### config.mk
export PLATFORM = ihp-sg13g2
export DESIGN_NAME = ihadamard4_pipe
export DESIGN_NICKNAME = d
export VERILOG_FILES = /design/src/rtl/ihadamard4_pipe.sv
export SDC_FILE = /design/constraint.sdc
export NUM_CORES = 1
export LEC_CHECK = 0
export BUFFER_PORTS_ARGS = -buffer_cell sg13g2_buf_4
export CAP_MARGIN = 40
export CORE_ASPECT_RATIO = 0.6
export CORE_MARGIN = 20
export CORE_UTILIZATION = 45
export CTS_BUF_LIST = sg13g2_buf_4 sg13g2_buf_8 sg13g2_buf_16
export DETAILED_ROUTE_END_ITERATION = 7
export PLACE_DENSITY = 0.73
export SLEW_MARGIN = 40
export SYNTH_ARGS = -nofsm -noshare
export SYNTH_HDL_FRONTEND = slang
export SYNTH_SLANG_ARGS = --single-unit
### constraint.sdc
create_clock -name clk -period 6.1 [get_ports clk]
set_input_delay 1.22 -clock clk [delete_from_list [all_inputs] [get_ports clk]]
set_output_delay 1.22 -clock clk [all_outputs]
set_load 0.005 [all_outputs]
### src/rtl/ihadamard4_pipe.sv
// ihadamard4_pipe: 3-stage inverse 4-pt Hadamard, rounding divide-by-4, valid/ready with global stall.
// Define IHAD_SAT_EN to clamp out-of-range samples instead of wrapping them.
module ihadamard4_pipe #(
  parameter int IN_W  = 11,
  parameter int OUT_W = 9
) (
  input  logic                    clk,
  input  logic                    rst_n,
  input  logic                    start,
  input  logic                    in_valid,
  output logic                    in_ready,
  input  logic signed [IN_W-1:0]  y0,
  input  logic signed [IN_W-1:0]  y1,
  input  logic signed [IN_W-1:0]  y2,
  input  logic signed [IN_W-1:0]  y3,
  output logic                    out_valid,
  input  logic                    out_ready,
  output logic signed [OUT_W-1:0] x0,
  output logic signed [OUT_W-1:0] x1,
  output logic signed [OUT_W-1:0] x2,
  output logic signed [OUT_W-1:0] x3,
  output logic                    ovf
);
`ifdef IHAD_SAT_EN
  localparam bit SAT = 1'b1;
`else
  localparam bit SAT = 1'b0;
`endif
  localparam int RW = IN_W + 3;
  localparam logic signed [RW-1:0] MAXV = RW'(2**(OUT_W-1)-1);
  localparam logic signed [RW-1:0] MINV = RW'(-(2**(OUT_W-1)));
  logic advance, v1, v2;
  logic signed [IN_W:0] ye [4];
  logic signed [IN_W:0] a [4];
  logic signed [IN_W+1:0] ae [4];
  logic signed [IN_W+1:0] s [4];
  logic signed [RW-1:0] r [4];
  logic signed [OUT_W-1:0] xn [4];
  logic signed [OUT_W-1:0] xr [4];
  logic [3:0] oor;
  assign advance  = start & ~(out_valid & ~out_ready);
  assign in_ready = advance;
  assign ye[0] = {y0[IN_W-1], y0};
  assign ye[1] = {y1[IN_W-1], y1};
  assign ye[2] = {y2[IN_W-1], y2};
  assign ye[3] = {y3[IN_W-1], y3};
  assign x0 = xr[0];
  assign x1 = xr[1];
  assign x2 = xr[2];
  assign x3 = xr[3];
  genvar i;
  for (i = 0; i < 4; i++) begin : g_lane
    assign ae[i]  = {a[i][IN_W], a[i]};
    // +2 then arithmetic >>2 rounds halves toward +inf
    assign r[i]   = ($signed({{2{s[i][IN_W+1]}}, s[i]}) + RW'(2)) >>> 2;
    assign oor[i] = (r[i] > MAXV) | (r[i] < MINV);
    assign xn[i]  = (SAT && r[i] > MAXV) ? MAXV[OUT_W-1:0] :
                    (SAT && r[i] < MINV) ? MINV[OUT_W-1:0] : r[i][OUT_W-1:0];
  end
  always_ff @(posedge clk or negedge rst_n) begin
    if (!rst_n) begin
      v1        <= 1'b0;
      v2        <= 1'b0;
      out_valid <= 1'b0;
      ovf       <= 1'b0;
      for (int k = 0; k < 4; k++) begin
        a[k]  <= '0;
        s[k]  <= '0;
        xr[k] <= '0;
      end
    end else if (advance) begin
      v1        <= in_valid;
      a[0]      <= ye[0] + ye[1];
      a[1]      <= ye[0] - ye[1];
      a[2]      <= ye[2] + ye[3];
      a[3]      <= ye[2] - ye[3];
      v2        <= v1;
      s[0]      <= ae[0] + ae[2];
      s[1]      <= ae[1] + ae[3];
      s[2]      <= ae[0] - ae[2];
      s[3]      <= ae[1] - ae[3];
      out_valid <= v2;
      ovf       <= ovf | (v2 & |oor);
      for (int k = 0; k < 4; k++) xr[k] <= xn[k];
    end
  end
endmodule

### ihp-sg13g2_excerpts/config.mk
# Excerpt of ihp-sg13g2/config.mk
# A value set with ?= is a default, which the design's own settings replace.
export DONT_USE_CELLS += \
sg13g2_lgcp_1 \
sg13g2_sighold \
sg13g2_slgcp_1 \
sg13g2_dfrbp_2
export IO_PLACER_V ?= Metal2
export IO_PLACER_H ?= Metal3
export CORE_MARGIN ?= 17.5
export PLACE_DENSITY ?= 0.65
export MIN_ROUTING_LAYER    ?= Metal2
export MAX_ROUTING_LAYER    ?= Metal5
### ihp-sg13g2_excerpts/tech.lef
# Excerpt of ihp-sg13g2/lef/sg13g2_tech.lef
LAYER Metal2
  TYPE ROUTING ;
  DIRECTION VERTICAL ;
  PITCH 0.48 ;
  WIDTH 0.20 ;
END Metal2
LAYER Metal3
  TYPE ROUTING ;
  DIRECTION HORIZONTAL ;
  PITCH 0.42 ;
  WIDTH 0.20 ;
END Metal3
LAYER Metal4
  TYPE ROUTING ;
  DIRECTION VERTICAL ;
  PITCH 0.48 ;
  WIDTH 0.20 ;
END Metal4
LAYER Metal5
  TYPE ROUTING ;
  DIRECTION HORIZONTAL ;
  PITCH 0.42 ;
  WIDTH 0.20 ;
END Metal5
# Excerpt of ihp-sg13g2/lef/sg13g2_stdcell.lef
SITE CoreSite
  CLASS CORE ;
  SIZE 0.48 BY 3.78 ;
END CoreSite
### ihp-sg13g2_excerpts/setRC.tcl
# Excerpt of ihp-sg13g2/setRC.tcl
# kohm/um and pF/um, for estimates until the routed wires are extracted.
set_layer_rc -layer Metal2 -resistance 2.53519E-03 -capacitance 1.69121E-04
set_layer_rc -layer Metal3 -resistance 1.54329E-03 -capacitance 1.82832E-04
set_layer_rc -layer Metal4 -resistance 6.31424E-04 -capacitance 1.66454E-04
set_layer_rc -layer Metal5 -resistance 6.84051E-04 -capacitance 8.57431E-05
set_wire_rc -signal -resistance 2.07259E-03 -capacitance 1.73072E-04
set_wire_rc -clock -resistance 2.48603E-03 -capacitance 1.44812E-04
### ihp-sg13g2_excerpts/cells.lib
/* An excerpt, not the whole library; the values are those that the flow read. Cells: for some kinds
   of gate, the type with the most total area after synthesis (run 1). It also covers part of the
   worst setup path after layout (run 1). Delay tables are given for some arcs of that path, cut to
   the rows and columns near its slews and loads. The other tables are samples, cut to their first
   index points. Other cells, attributes and tables are omitted. */
/* ihp-sg13g2/lib/sg13g2_stdcell_typ_1p20V_25C.lib */
library (sg13g2_stdcell_typ_1p20V_25C) {
  delay_model : table_lookup;
  capacitive_load_unit (1,pf);
  leakage_power_unit : "1pW";
  time_unit : "1ns";
  voltage_unit : "1V";
  nom_temperature : 25;
  nom_voltage : 1.2;
  operating_conditions (sg13g2_stdcell_typ_1p20V_25C) {
    process : 1;
    temperature : 25;
    voltage : 1.2;
  }
  power_lut_template (POWER_7x7ds1) {
    variable_1 : input_transition_time;
    variable_2 : total_output_net_capacitance;
  }
  lu_table_template (TIMING_DELAY_7x7ds1) {
    variable_1 : input_net_transition;
    variable_2 : total_output_net_capacitance;
  }
  power_lut_template (passive_POWER_7x1ds1) {
    variable_1 : input_transition_time;
  }
  cell (sg13g2_buf_1) {
    area : 7.2576;
    cell_leakage_power : 110.317;
    pin (X) {
      direction : "output";
      function : "A";
      max_capacitance : 0.3;
    }
    pin (A) {
      direction : "input";
      capacitance : 0.00226339;
      rise_capacitance : 0.00229273;
      fall_capacitance : 0.00223405;
    }
  }
  cell (sg13g2_buf_4) {
    area : 14.5152;
    pin (X) {
      direction : "output";
      function : "A";
      max_capacitance : 1.2;
      timing () {
        related_pin : "A";
        timing_sense : positive_unate;
        timing_type : combinational;
        cell_rise (TIMING_DELAY_7x7ds1) {
          index_1 ("0.0186, 0.0966, 0.174, 0.3294, 0.6408");
          index_2 ("0.001, 0.0936, 0.156");
          values ( \
            "0.0708627, 0.146472, 0.190494", \
            "0.112562, 0.189354, 0.233147", \
            "0.142069, 0.221334, 0.264958", \
            "0.186016, 0.270647, 0.313167", \
            "0.250398, 0.343617, 0.387176" \
          );
        }
      }
    }
    pin (A) {
      direction : "input";
      capacitance : 0.00370215;
      rise_capacitance : 0.0038592;
      fall_capacitance : 0.00354511;
    }
  }
  cell (sg13g2_dfrbpq_1) {
    area : 48.9888;
    cell_leakage_power : 510.516;
    pin (Q) {
      direction : "output";
      function : "IQ";
      max_capacitance : 0.3;
    }
    pin (CLK) {
      direction : "input";
      capacitance : 0.00276968;
      rise_capacitance : 0.00296935;
      fall_capacitance : 0.00253673;
      internal_power () {
        rise_power (passive_POWER_7x1ds1) {
          index_1 ("0.0186, 0.0966, 0.174");
          values ( \
            "0.0110468, 0.0106605, 0.0106869" \
          );
        }
      }
    }
    pin (D) {
      direction : "input";
      capacitance : 0.00141962;
      rise_capacitance : 0.00140953;
      fall_capacitance : 0.00142972;
    }
    pin (RESET_B) {
      direction : "input";
      capacitance : 0.00508666;
      rise_capacitance : 0.00509659;
      fall_capacitance : 0.00507838;
    }
    ff (IQ,IQN) {
      clear : "RESET_B'";
      clocked_on : "CLK";
      next_state : "D";
    }
  }
  cell (sg13g2_inv_1) {
    area : 5.4432;
    pin (Y) {
      direction : "output";
      function : "!(A)";
      max_capacitance : 0.3;
      timing () {
        related_pin : "A";
        timing_sense : negative_unate;
        timing_type : combinational;
        cell_rise (TIMING_DELAY_7x7ds1) {
          index_1 ("0.0186, 0.0966");
          index_2 ("0.0648, 0.108");
          values ( \
            "0.199515, 0.318905", \
            "0.243951, 0.363448" \
          );
        }
      }
    }
    pin (A) {
      direction : "input";
      capacitance : 0.00286745;
      rise_capacitance : 0.0029192;
      fall_capacitance : 0.00281571;
    }
  }
  cell (sg13g2_nand2_1) {
    area : 7.2576;
    cell_leakage_power : 81.2456;
    pin (Y) {
      direction : "output";
      function : "!(A*B)";
      max_capacitance : 0.3;
      timing () {
        related_pin : "B";
        timing_sense : negative_unate;
        timing_type : combinational;
        cell_fall (TIMING_DELAY_7x7ds1) {
          index_1 ("0.0186, 0.0966");
          index_2 ("0.001, 0.0234, 0.039");
          values ( \
            "0.0350609, 0.128175, 0.191859", \
            "0.0596944, 0.16506, 0.229528" \
          );
        }
      }
    }
    pin (A) {
      direction : "input";
      capacitance : 0.00288593;
      rise_capacitance : 0.00292764;
      fall_capacitance : 0.00284422;
    }
    pin (B) {
      direction : "input";
      capacitance : 0.00297812;
      rise_capacitance : 0.00309603;
      fall_capacitance : 0.0028602;
    }
  }
  cell (sg13g2_nand2b_1) {
    area : 9.072;
    pin (Y) {
      direction : "output";
      function : "!(!A_N*B)";
      max_capacitance : 0.3;
      timing () {
        related_pin : "A_N";
        timing_sense : positive_unate;
        timing_type : combinational;
        cell_rise (TIMING_DELAY_7x7ds1) {
          index_1 ("0.0186, 0.0966");
          index_2 ("0.001, 0.0234");
          values ( \
            "0.0520899, 0.117563", \
            "0.0854411, 0.151485" \
          );
        }
      }
    }
    pin (A_N) {
      direction : "input";
      capacitance : 0.00224218;
      rise_capacitance : 0.0022721;
      fall_capacitance : 0.00221226;
    }
    pin (B) {
      direction : "input";
      capacitance : 0.00302537;
      rise_capacitance : 0.00314371;
      fall_capacitance : 0.00290704;
    }
  }
  cell (sg13g2_o21ai_1) {
    area : 9.072;
    cell_leakage_power : 126.64;
    pin (Y) {
      direction : "output";
      function : "!((A1+A2)*B1)";
      max_capacitance : 0.3;
      internal_power () {
        related_pin : "B1";
        rise_power (POWER_7x7ds1) {
          index_1 ("0.0186, 0.0966");
          index_2 ("0.001, 0.0234, 0.039");
          values ( \
            "0.00172614, 0.00224959, 0.00224182", \
            "0.00156982, 0.00200902, 0.00204874" \
          );
        }
      }
    }
    pin (A1) {
      direction : "input";
      capacitance : 0.00337155;
      rise_capacitance : 0.00346418;
      fall_capacitance : 0.00327892;
    }
    pin (A2) {
      direction : "input";
      capacitance : 0.0033406;
      rise_capacitance : 0.00352754;
      fall_capacitance : 0.00315366;
    }
    pin (B1) {
      direction : "input";
      capacitance : 0.00320963;
      rise_capacitance : 0.00329962;
      fall_capacitance : 0.00311964;
    }
  }
  cell (sg13g2_xnor2_1) {
    area : 14.5152;
    cell_leakage_power : 194.767;
    pin (Y) {
      direction : "output";
      function : "!(A^B)";
      max_capacitance : 0.3;
    }
    pin (A) {
      direction : "input";
      capacitance : 0.00562179;
      rise_capacitance : 0.00565498;
      fall_capacitance : 0.0055886;
    }
    pin (B) {
      direction : "input";
      capacitance : 0.00508831;
      rise_capacitance : 0.00510961;
      fall_capacitance : 0.00506701;
    }
  }
}
# --- Use of the excerpt's cells after synthesis (run 1) ---
synth_cell_usage:
  columns: ["cell_type", "n", "area_um2"]
  rows:
  - ["dfrbpq_1", 134, 6564.5]
  - ["o21ai_1", 157, 1424.3]
  - ["nand2_1", 184, 1335.4]
  - ["xnor2_1", 80, 1161.2]
  - ["buf_1", 80, 580.6]
  - ["nand2b_1", 38, 344.7]
  - ["inv_1", 44, 239.5]
  - ["buf_4", 4, 58.1]
  - ["other types (23)", 419, 4506.4]
  - ["total", 1140, 16214.7]

# --- Worst setup path after layout (run 1), arc by arc ---
# With extracted wires. A load is pins plus wire; the timer also models wire resistance, so a delay can differ from the table's value at that load.
layout_path_start:
  path_kind: "input to output"
  port_arrival_ns: 1.2200
layout_arcs:
  columns: ["cell_type", "arc", "edges", "wire_delay_in_ns", "input_slew_ns", "output_load_pF", "arc_delay_ns"]
  rows:
  - ["buf_4", "A->X", "rise->rise", 0.0000, 0.0001, 0.0032, 0.0628]
  - ["nand2b_1", "A_N->Y", "rise->rise", 0.0000, 0.0204, 0.0034, 0.0598]
  - ["nand2_1", "B->Y", "rise->fall", 0.0000, 0.0350, 0.0111, 0.0832]
  - ["inv_1", "A->Y", "fall->rise", 0.0002, 0.0730, 0.0684, 0.2390]
  - ["buf_4", "A->X", "rise->rise", 0.0030, 0.2796, 0.0088, 0.1789]
layout_capture:
  arrival_ns: 1.8472
  required_ns: 4.8800
  slack_ns: 3.0328

==> results.yml, run 1 <==
sta:
  fmax_mhz: 326
  skew_ns: 0.0150
  setup_viol: 0
  tns_ns: 0
  hold_viol: 0
  holdWs_ns: 0.280
  worst_slack_ns: 3.03
  slew_headroom: 0.853
  post-route-period-util: 0.503
  max_slew.worst_pin.slew_ns: 0.369
  drv_fanout: 1
  fin_crit_ns: 3.07
  slew_violations: 0
  rsz0062_at_grt: "false"
worst_setup_path:
  worstReg2RegEnd: "s[12]"
  cp.required_ns: 4.88
  critPathLaunchType: "input port"
  worst_setup_path_end_kind: "primary output"
  worstPathCellList: "buf_4 > nand2b_1 > nand2_1 > inv_1 > buf_4"
  r2r_setup_slack_ns: 4.00
  worstReg2RegStart: "a[12]"
  crit_fanout: 7
  crit_path_max_incr_delay_ns: 0.24
  cp_slowest_cell: "inv_1"
  cp_common_cell: "buf_4"
  reg2regPathDepth: 10
  path_class: "in -> out"
  cp.arrival_ns: 1.85
yosys:
  synth_top_area_share: 0.405
  yosysSeqAreaShare: 0.405
  ys_seq_elements: 134
  synth_nets: 1189
  yosysTopAreaCell: "dfrbpq_1"
  syn_area_mm2: 0.0162
  synth_cell_types: 31
  synth.avg_cell_area_um2: 14.2
  syn-instance-count: 1140
  synth_area_leaders: "dfrbpq_1 40%, o21ai_1 8.8%, nand2_1 8.2%"
  yosys_warnings: 1
route:
  route.metal4.wl_um: 444
  drt-metal2-wl_um: 14500
  detail_route.wl_per_cell_um: 24.7
  vias: 7682
  firstDrtPassIters: 4
  wirelength_um: 31500
  via_per_inst: 6.03
  wl_metal3_um: 16500
  drt_first_iter_violations: 338
  route.detailed.drc: 0
  antenna_left: 0
finish:
  area_growth_pct: 16.6
  antennaDiodeCount: 0
  fillers: 1980
  layout_common_cells: "184 x nand2_1, 157 x o21ai_1, 134 x dfrbpq_1"
  layout.nets: 1318
  drive_above_1_share: 0.110
  final_common_cell: "nand2_1"
power:
  p_sw_frac: 0.296
  ir_drop_uv: 3670
  p_per_area_mw_per_mm2: 236
  p_leak_nw: 1140
  clock_power_share: 0.248
  switching_power_mw: 1.32
  internal-power_mw: 3.14
  combPwrFrac: 0.312
  pwr-share-seq: 0.439
floorplan:
  boundaryPins: 88
  die_area_mm2: 0.0533
  die_h_um: 187
  die_w_um: 285
  core_area_mm2: 0.0352
  tap_cells: 0
  initial_core_util: 0.461
  num_rows: 38
global_route:
  grt_use_total: 0.0788
  antenna_found_initial: 0
  grt_pass1_wl_um: 49600
  grt_pass1_vias: 7960
  grt_max_degree: 17
  grt_overflow_total: 0
place:
  post-dp-hpwl_um: 25000
  portBuffers: 87
  place_congestion: 0.509
  dp_slack_ns: 2.95
clock_network:
  htreeDepth: 5
  cts_setup_buffers: 0
  insertion_delay_ns: 0.37
  cts_tree: "done"
  cts_buffer_depth: 3
  cts_resized: 0
  numCtsBuffers: 49
  cts_root_buf: "buf_8"
  clk_pin_slew_ns: 0.03
  cts_hold_buf: 0
  cts_sinks: 134
run_status:
  violations: "max-fanout violations"
  status: "complete, but fails checks"
min_path:
  whs_path_depth: 2
  min_path_type: "reg -> reg"
  min_from: "s[4]"
  hold_end: "s[4]"
run:
  maxCapViolCount: 0
-- registers in the layout (all words and copies together), names as in the netlist --
| register | cells |
|---|---|
| a | 46 |
| out_valid | 1 |
| ovf | 1 |
| s | 48 |
| v1 | 1 |
| v2 | 1 |
| x0 | 9 |
| x1 | 9 |
| x2 | 9 |
| x3 | 9 |
-- power by group through the flow --
stage | Combinational (mW) | Clock, mW | Sequential (mW)
after detailed placement | 1.39 | 0 | 1.97
after global placement | 1.36 | 0 | 1.96
final | 1.39 | 1.11 | 1.96
after CTS | 1.40 | 1.11 | 1.96
after global routing | 1.55 | 1.15 | 2.00
after floorplan | 1.03 | 0 | 1.84
-- kinds of logic after synthesis --
kind of cell,share of synthesized area
buf+inv,0.0564
xor+xnor,0.131
compound gates,0.171
simple gates,0.223
flops,0.405
mux,0.0145
-- cells in the mapped netlist --
cell	count
nand2_1	184
o21ai_1	157
dfrbpq_1	134
buf_1	80
xnor2_1	80
nor2_1	69
xor2_1	66
a21oi_1	59
inv_1	44
nand2b_1	38
nor2b_1	35
a221oi_1	32
nor3_1	21
nand3_1	20
and2_1	19
or2_1	19
a22oi_1	15
mux2_1	13
a21o_1	12
nand4_1	9
nor4_1	7
nand3b_1	6
buf_2	4
buf_4	4
or3_1	4
a21oi_2	2
and3_1	2
or4_1	2
and4_1	1
nand2_2	1
nor3_2	1
-- critical path, delay by kind of cell --
family | cells | cell delay [ns]
buffers and inverters | 3 | 0.48
and+or+nand+nor | 2 | 0.14
-- final cells by class --
type                       count  area, um^2  area share
sequential                   134        6560       0.347
clock buffer                  49        1500      0.0795
clock inverter                 6        32.7     0.00173
multi-input combinational    874        8740       0.462
timing repair buffer         166        1840      0.0971
inverter                      44         240      0.0127
-- worst max path at each step --
stage                   start  endpoint  slack (ns)
CTS                 out_ready  in_ready        3.01
global route        out_ready  in_ready        2.96
detailed placement      y1[0]     a[46]        2.95
global placement    out_ready  in_ready        2.99
finish              out_ready  in_ready        3.03
floorplan           out_ready  in_ready        3.07
-- metrics by stage --
stage,cells,power (mW),area [um^2],utilization
final,1273,4.46,18900,0.538
after global routing,1273,4.71,18900,0.538
after CTS,1273,4.47,18900,0.538
after detailed placement,1218,3.36,17400,0.494
after global placement,1218,3.32,17400,0.494
after floorplan,1140,2.87,16200,-
-- layer usage --
layer,vias up,global-route usage,share of wire
Metal4,3,0,0.014
Metal5,-,0,0.00083
Metal1,4176,-,-
Metal3,88,0.149,0.52
Metal2,3415,0.167,0.46
Note: power is estimated with default switching activity, not from simulation.
==> run 2: changes to the inputs <==
--- a/config.mk
+++ b/config.mk
@@ -5,6 +5,7 @@
 export SDC_FILE = /design/constraint.sdc
 export NUM_CORES = 1
 export LEC_CHECK = 0
+export ABC_AREA = 1
 export BUFFER_PORTS_ARGS = -buffer_cell sg13g2_buf_4
 export CAP_MARGIN = 40
 export CORE_ASPECT_RATIO = 0.6
@@ -12,7 +13,7 @@
 export CORE_UTILIZATION = 45
 export CTS_BUF_LIST = sg13g2_buf_4 sg13g2_buf_8 sg13g2_buf_16
 export DETAILED_ROUTE_END_ITERATION = 7
-export PLACE_DENSITY = 0.73
+export PLACE_DENSITY = 0.76
 export SLEW_MARGIN = 40
 export SYNTH_ARGS = -nofsm -noshare
 export SYNTH_HDL_FRONTEND = slang
==> constraint.sdc (replaced) <==
create_clock -name clk -period 2.75 [get_ports clk]
set_input_delay 0.55 -clock clk [delete_from_list [all_inputs] [get_ports clk]]
set_output_delay 0.55 -clock clk [all_outputs]
set_load 0.005 [all_outputs]
==> results.yml, run 2 <==
route:
  route.detailed.drc: 0
  detail_route.wl_per_cell_um: 21.9
  antenna_left: 0
  route.metal4.wl_um: 367
  drt_first_iter_violations: 225
  vias: 6909
  wl_metal3_um: 14500
  drt-metal2-wl_um: 12500
  wirelength_um: 27400
  firstDrtPassIters: 4
  via_per_inst: 5.51
global_route:
  use_metal3: 0.148
  grt_overflow_total: 0
  grt_use_total: 0.0750
  gr-max-usage-layer: "Metal2"
  antenna_found_initial: 0
  grt_use_metal2: 0.151
  grt_pass1_vias: 7374
  grt_max_degree: 17
  grt_pass1_wl_um: 44100
  use_metal4: 0.000515
sta:
  post-route-period-util: 0.674
  skew_ns: 0.00532
  setup_viol: 0
  hold_viol: 0
  slew_violations: 0
  holdWs_ns: 0.285
  tns_ns: 0
  slew_headroom: 0.825
  drv_fanout: 1
  rsz0062_at_grt: "false"
  max_slew.worst_pin.slew_ns: 0.439
  fmax_mhz: 540
  fin_crit_ns: 1.85
yosys:
  synth_cell_types: 27
  yosys_warnings: 1
  synthTopCellsByCount: "186 x nand2_1, 134 x dfrbpq_1, 134 x inv_1, 119 x nor2_1, 86 x a21oi_1"
  synth_most_common_cell: "nand2_1"
  synth.avg_cell_area_um2: 13.7
  syn_area_mm2: 0.0147
  syn-instance-count: 1071
  ys_seq_elements: 134
  yosysTopAreaCell: "dfrbpq_1"
  synth_top_area_share: 0.446
  yosys_most_used_dff: "dfrbpq_1"
  yosysSeqAreaShare: 0.446
  synth_nets: 1120
  synth_area_leaders: "dfrbpq_1 45%, nand2_1 9.2%, xnor2_1 7.0%"
worst_setup_path:
  crit_path_max_incr_delay_ns: 0.21
  worstReg2RegEnd: "ovf"
  reg2regPathDepth: 21
  worstPathCellList: "nand2_1 > inv_1 > nand2_2 > nor2_1 > inv_2 > nor2_2 > inv_2 > nor2_2 > inv_2 > nor2_1 > inv_1 > nor2_1 > inv_2 > nor2_2 > inv_1 > nand2b_1 > a21oi_1 > a221oi_1 > nand4_1 > nand2b_1 > nand2b_1"
  critPathLaunchType: "flop"
  crit_fanout: 3
  path_class: "reg -> reg"
  cp.required_ns: 3.00
  cp_slowest_cell: "dfrbpq_1"
  cp.depth: 21
  r2r_setup_slack_ns: 0.90
  worst_setup_path_end_kind: "flop"
  cp_common_cell: "inv_2"
  timing.critical_path.max_delay_family: "simple AND/OR/NAND/NOR gates"
  cp.arrival_ns: 2.10
  cp.buffers_inverters: 7
  worstReg2RegStart: "s[41]"
clock_network:
  cts_root_buf: "buf_8"
  cts_setup_buffers: 0
  cts_sinks: 134
  numCtsBuffers: 49
  clk_pin_slew_ns: 0.02
  htreeDepth: 5
  cts_resized: 0
  cts_tree: "done"
  cts_buffer_depth: 3
  insertion_delay_ns: 0.37
  cts_hold_buf: 0
finish:
  layout_common_cells: "186 x nand2_1, 140 x inv_1, 134 x dfrbpq_1"
  layout.nets: 1298
  area_growth_pct: 20.8
  top_register: "s"
  antennaDiodeCount: 0
  drive_above_1_share: 0.192
  largest_reg_flops: 48
  reg_top3: "s x48, a x46"
  utilization: 0.560
  final_common_cell: "nand2_1"
  fin_area_mm2: 0.0178
power:
  p_per_area_mw_per_mm2: 504
  ir_drop_uv: 16200
  finalPower_mw: 8.96
  p_leak_nw: 1010
floorplan:
  die_area_mm2: 0.0492
  tap_cells: 0
  die_w_um: 273
  die_h_um: 180
  initial_core_util: 0.464
  boundaryPins: 88
  num_rows: 36
  core_area_mm2: 0.0317
place:
  placed_cell_area_mm2: 0.0162
  place_congestion: 0.502
  portBuffers: 87
  post-dp-hpwl_um: 22000
min_path:
  min_from: "ovf"
  hold_end: "ovf"
  min_path_type: "reg -> reg"
  whs_path_depth: 1
run_status:
  status: "complete, but fails checks"
  violations: "max-fanout violations"
run:
  maxCapViolCount: 0
run 2: changes by cell type in the layout (fill, tap and decap cells not counted), sizes merged, moves of 23 or more:
cell    previous run  this run
inv               50       159
o21ai            157        64
nand2            185       251
nor2              69       128
nand3             20        63
xor2              66        25
a221oi            32         1
a21oi             61        89
nor2b             35        12
run 2: area by class of cell:
| class | count | area, um^2 |
|---|---|---|
| clock inverters | 6 | 32.7 |
| flip-flops and latches | 134 | 6560 |
| inverters | 153 | 871 |
| multi-input cells | 755 | 7040 |
| clock buffers | 49 | 1500 |
| repair buffers | 156 | 1770 |
| fillers | 1696 | 14000 |
run 2: how the worst max path moves through the flow:
stage          startpoint  endpoint  slack [ns]
3_5_place_dp        y2[1]     a[10]        0.65
4_1_cts         out_valid  in_ready        0.83
6_report            s[41]       ovf        0.90
2_1_floorplan       y1[1]     a[46]        0.95
5_1_grt             s[41]       ovf        0.66
3_3_place_gp        y3[1]     a[22]        0.72
run 2: logic make-up (layout without fill, tap and decap cells):
group,Yosys count,in the layout,synth area share
xor gates and xnor gates,96,96,0.0947
and+or+nand+nor,495,495,0.279
AOI/OAI and AO/OA,164,164,0.104
buffers and inverters,182,364,0.0758
DFF,134,134,0.446
run 2: metal layers:
metal   part of all wire  up-vias
Metal5                 0        -
Metal3              0.53       78
Metal4             0.013        0
Metal1                 -     3803
Metal2              0.46     3028
run 2: where the power goes:
group          total, mW  switching [mW]  internal [mW]
logic               2.47            1.35           1.12
clock network       2.44           0.711           1.73
registers           4.05           0.373           3.67
total               8.96            2.43           6.53
run 2: through the flow:
stage | cells | worst slack [ns]
5_1_grt | 1253 | 0.657
2_1_floorplan | 1071 | 0.948
6_report | 1253 | 0.897
4_1_cts | 1253 | 0.833
3_3_place_gp | 1198 | 0.719
3_5_place_dp | 1198 | 0.649
==> run 3: changes to the inputs <==
==> constraint.sdc (replaced) <==
create_clock -name clk -period 1.55 [get_ports clk]
set_input_delay 0.31 -clock clk [delete_from_list [all_inputs] [get_ports clk]]
set_output_delay 0.31 -clock clk [all_outputs]
set_load 0.005 [all_outputs]
==> results.yml, run 3 (synthesized netlist as in run 2, its figures left out) <==
finish:
  top_register: "s"
  largest_reg_flops: 48
  final_common_cell: "buf_1"
  drive_above_1_share: 0.221
  layout.nets: 1570
  layout_common_cells: "304 x buf_1, 155 x nand2_1, 135 x inv_1"
  reg_top3: "s x48, a x46"
  utilization: 0.632
  area_growth_pct: 36.4
  antennaDiodeCount: 0
route:
  firstDrtPassIters: 4
  route.detailed.drc: 0
  drt_first_iter_violations: 434
  detail_route.wl_per_cell_um: 21.9
  vias: 8203
  antenna_left: 0
  wirelength_um: 33500
  via_per_inst: 5.38
worst_setup_path:
  worst_setup_path_end_kind: "flop"
  cp.arrival_ns: 2.03
  cp_common_cell: "buf_1"
  cp_slowest_cell: "dfrbpq_2"
  path_class: "reg -> reg"
  crit_path_max_incr_delay_ns: 0.20
  critPathLaunchType: "flop"
  worstPathCellList: "buf_1 > xnor2_1 > nand2_2 > buf_1 > buf_1 > buf_1 > buf_1 > buf_1 > buf_1 > buf_1 > buf_1 > buf_1 > buf_1 > buf_1 > buf_1 > buf_1 > buf_1 > buf_1 > nand3_1 > o21ai_1"
  crit_fanout: 3
  cp.required_ns: 1.79
floorplan:
  initial_core_util: 0.464
  die_h_um: 180
  tap_cells: 0
  core_area_mm2: 0.0317
  die_area_mm2: 0.0492
  boundaryPins: 88
  num_rows: 36
  die_w_um: 273
run:
  maxCapViolCount: 0
sta:
  post-route-period-util: 1.15
  setup_viol: 21
  slew_headroom: 0.908
  fmax_mhz: 559
  drv_fanout: 1
  hold_viol: 0
  slew_violations: 0
  rsz0062_at_grt: "true"
  worst_slack_ns: -0.239
  max_slew.worst_pin.slew_ns: 0.230
  skew_ns: 0.0168
  fin_crit_ns: 1.79
  tns_ns: -2.27
global_route:
  grt_max_degree: 17
  grt_pass1_wl_um: 51500
  grt_pass1_vias: 8355
  grt_overflow_total: 0
  antenna_found_initial: 0
  grt_use_total: 0.0875
place:
  portBuffers: 87
  place_congestion: 0.502
  dp_slack_ns: -0.283
  post-dp-hpwl_um: 23200
clock_network:
  cts_root_buf: "buf_8"
  cts_tree: "done"
  cts_sinks: 134
  cts_buffer_depth: 3
  insertion_delay_ns: 0.37
  numCtsBuffers: 49
  clk_pin_slew_ns: 0.02
  htreeDepth: 5
power:
  p_leak_nw: 896
  p_per_area_mw_per_mm2: 876
  ir_drop_uv: 19600
run_status:
  status: "complete, but fails checks"
  violations: "max-fanout violations, negative setup slack"
min_path:
  min_path_type: "in -> reg"
==> run 3: area by class of cell <==
type / instances / area (um^2)
fillers: 1544 / 11700
multi-input cells: 755 / 7220
flip-flops and latches: 134 / 6580
repair buffers: 428 / 3850
clock buffers: 49 / 1500
inverters: 153 / 880
clock inverters: 6 / 32.7
==> run 3: routing by layer <==
layer,wire length (um),vias up,track usage
Metal5,2,-,0
Metal4,1560,2,0.00129
Metal3,15800,238,0.156
Metal2,16000,3601,0.196
Metal1,-,4362,-
==> run 3: worst paths after layout <==
kind                            startpoint  endpoint  slack (ns)  depth (start not counted)
min in group asynchronous            rst_n      s[2]        0.16                          1
worst min register to register         ovf       ovf        0.29                          1
max in group asynchronous            rst_n     s[24]        0.94                          3
worst max register to register       a[25]      s[1]       -0.24                         20
worst max-delay path                 a[25]      s[1]       -0.24                         20
worst min-delay path              in_valid        v1        0.12                          3
==> run 3: worst max-delay path, delay by kind of cell (launching register included) <==
family,cells,cell delay [ns]
buf+inv,16,1.12
flops,1,0.20
simple gates,2,0.15
xor+xnor,1,0.14
compound gates,1,0.06
==> run 3: where the power goes <==
part	switching [mW]	internal, mW
clock network	1.29	3.07
registers	0.650	6.53
logic	3.21	2.83
==> run 3: timing repair <==
| action | 4_1_cts | 5_1_grt |
|---|---|---|
| endpoints found under the setup margin | 13 | 36 |
| hold buffers | 0 | 0 |
| endpoints found under the hold margin | 0 | 0 |
| pin swaps | 15 | 33 |
| gates resized for setup | 27 | 52 |
| setup buffers | 110 | 50 |
==> run 3: metrics by stage <==
step	total power, mW	hold slack, ns	std cells	instance area [um^2]
CTS	17.1	0.0953	1516	19800
detailed placement	12.1	0.282	1351	17400
floorplan	9.98	0.268	1071	14700
global route	18.5	0.0890	1525	20100
global placement	11.9	0.279	1351	17400
finish	17.6	0.118	1525	20100
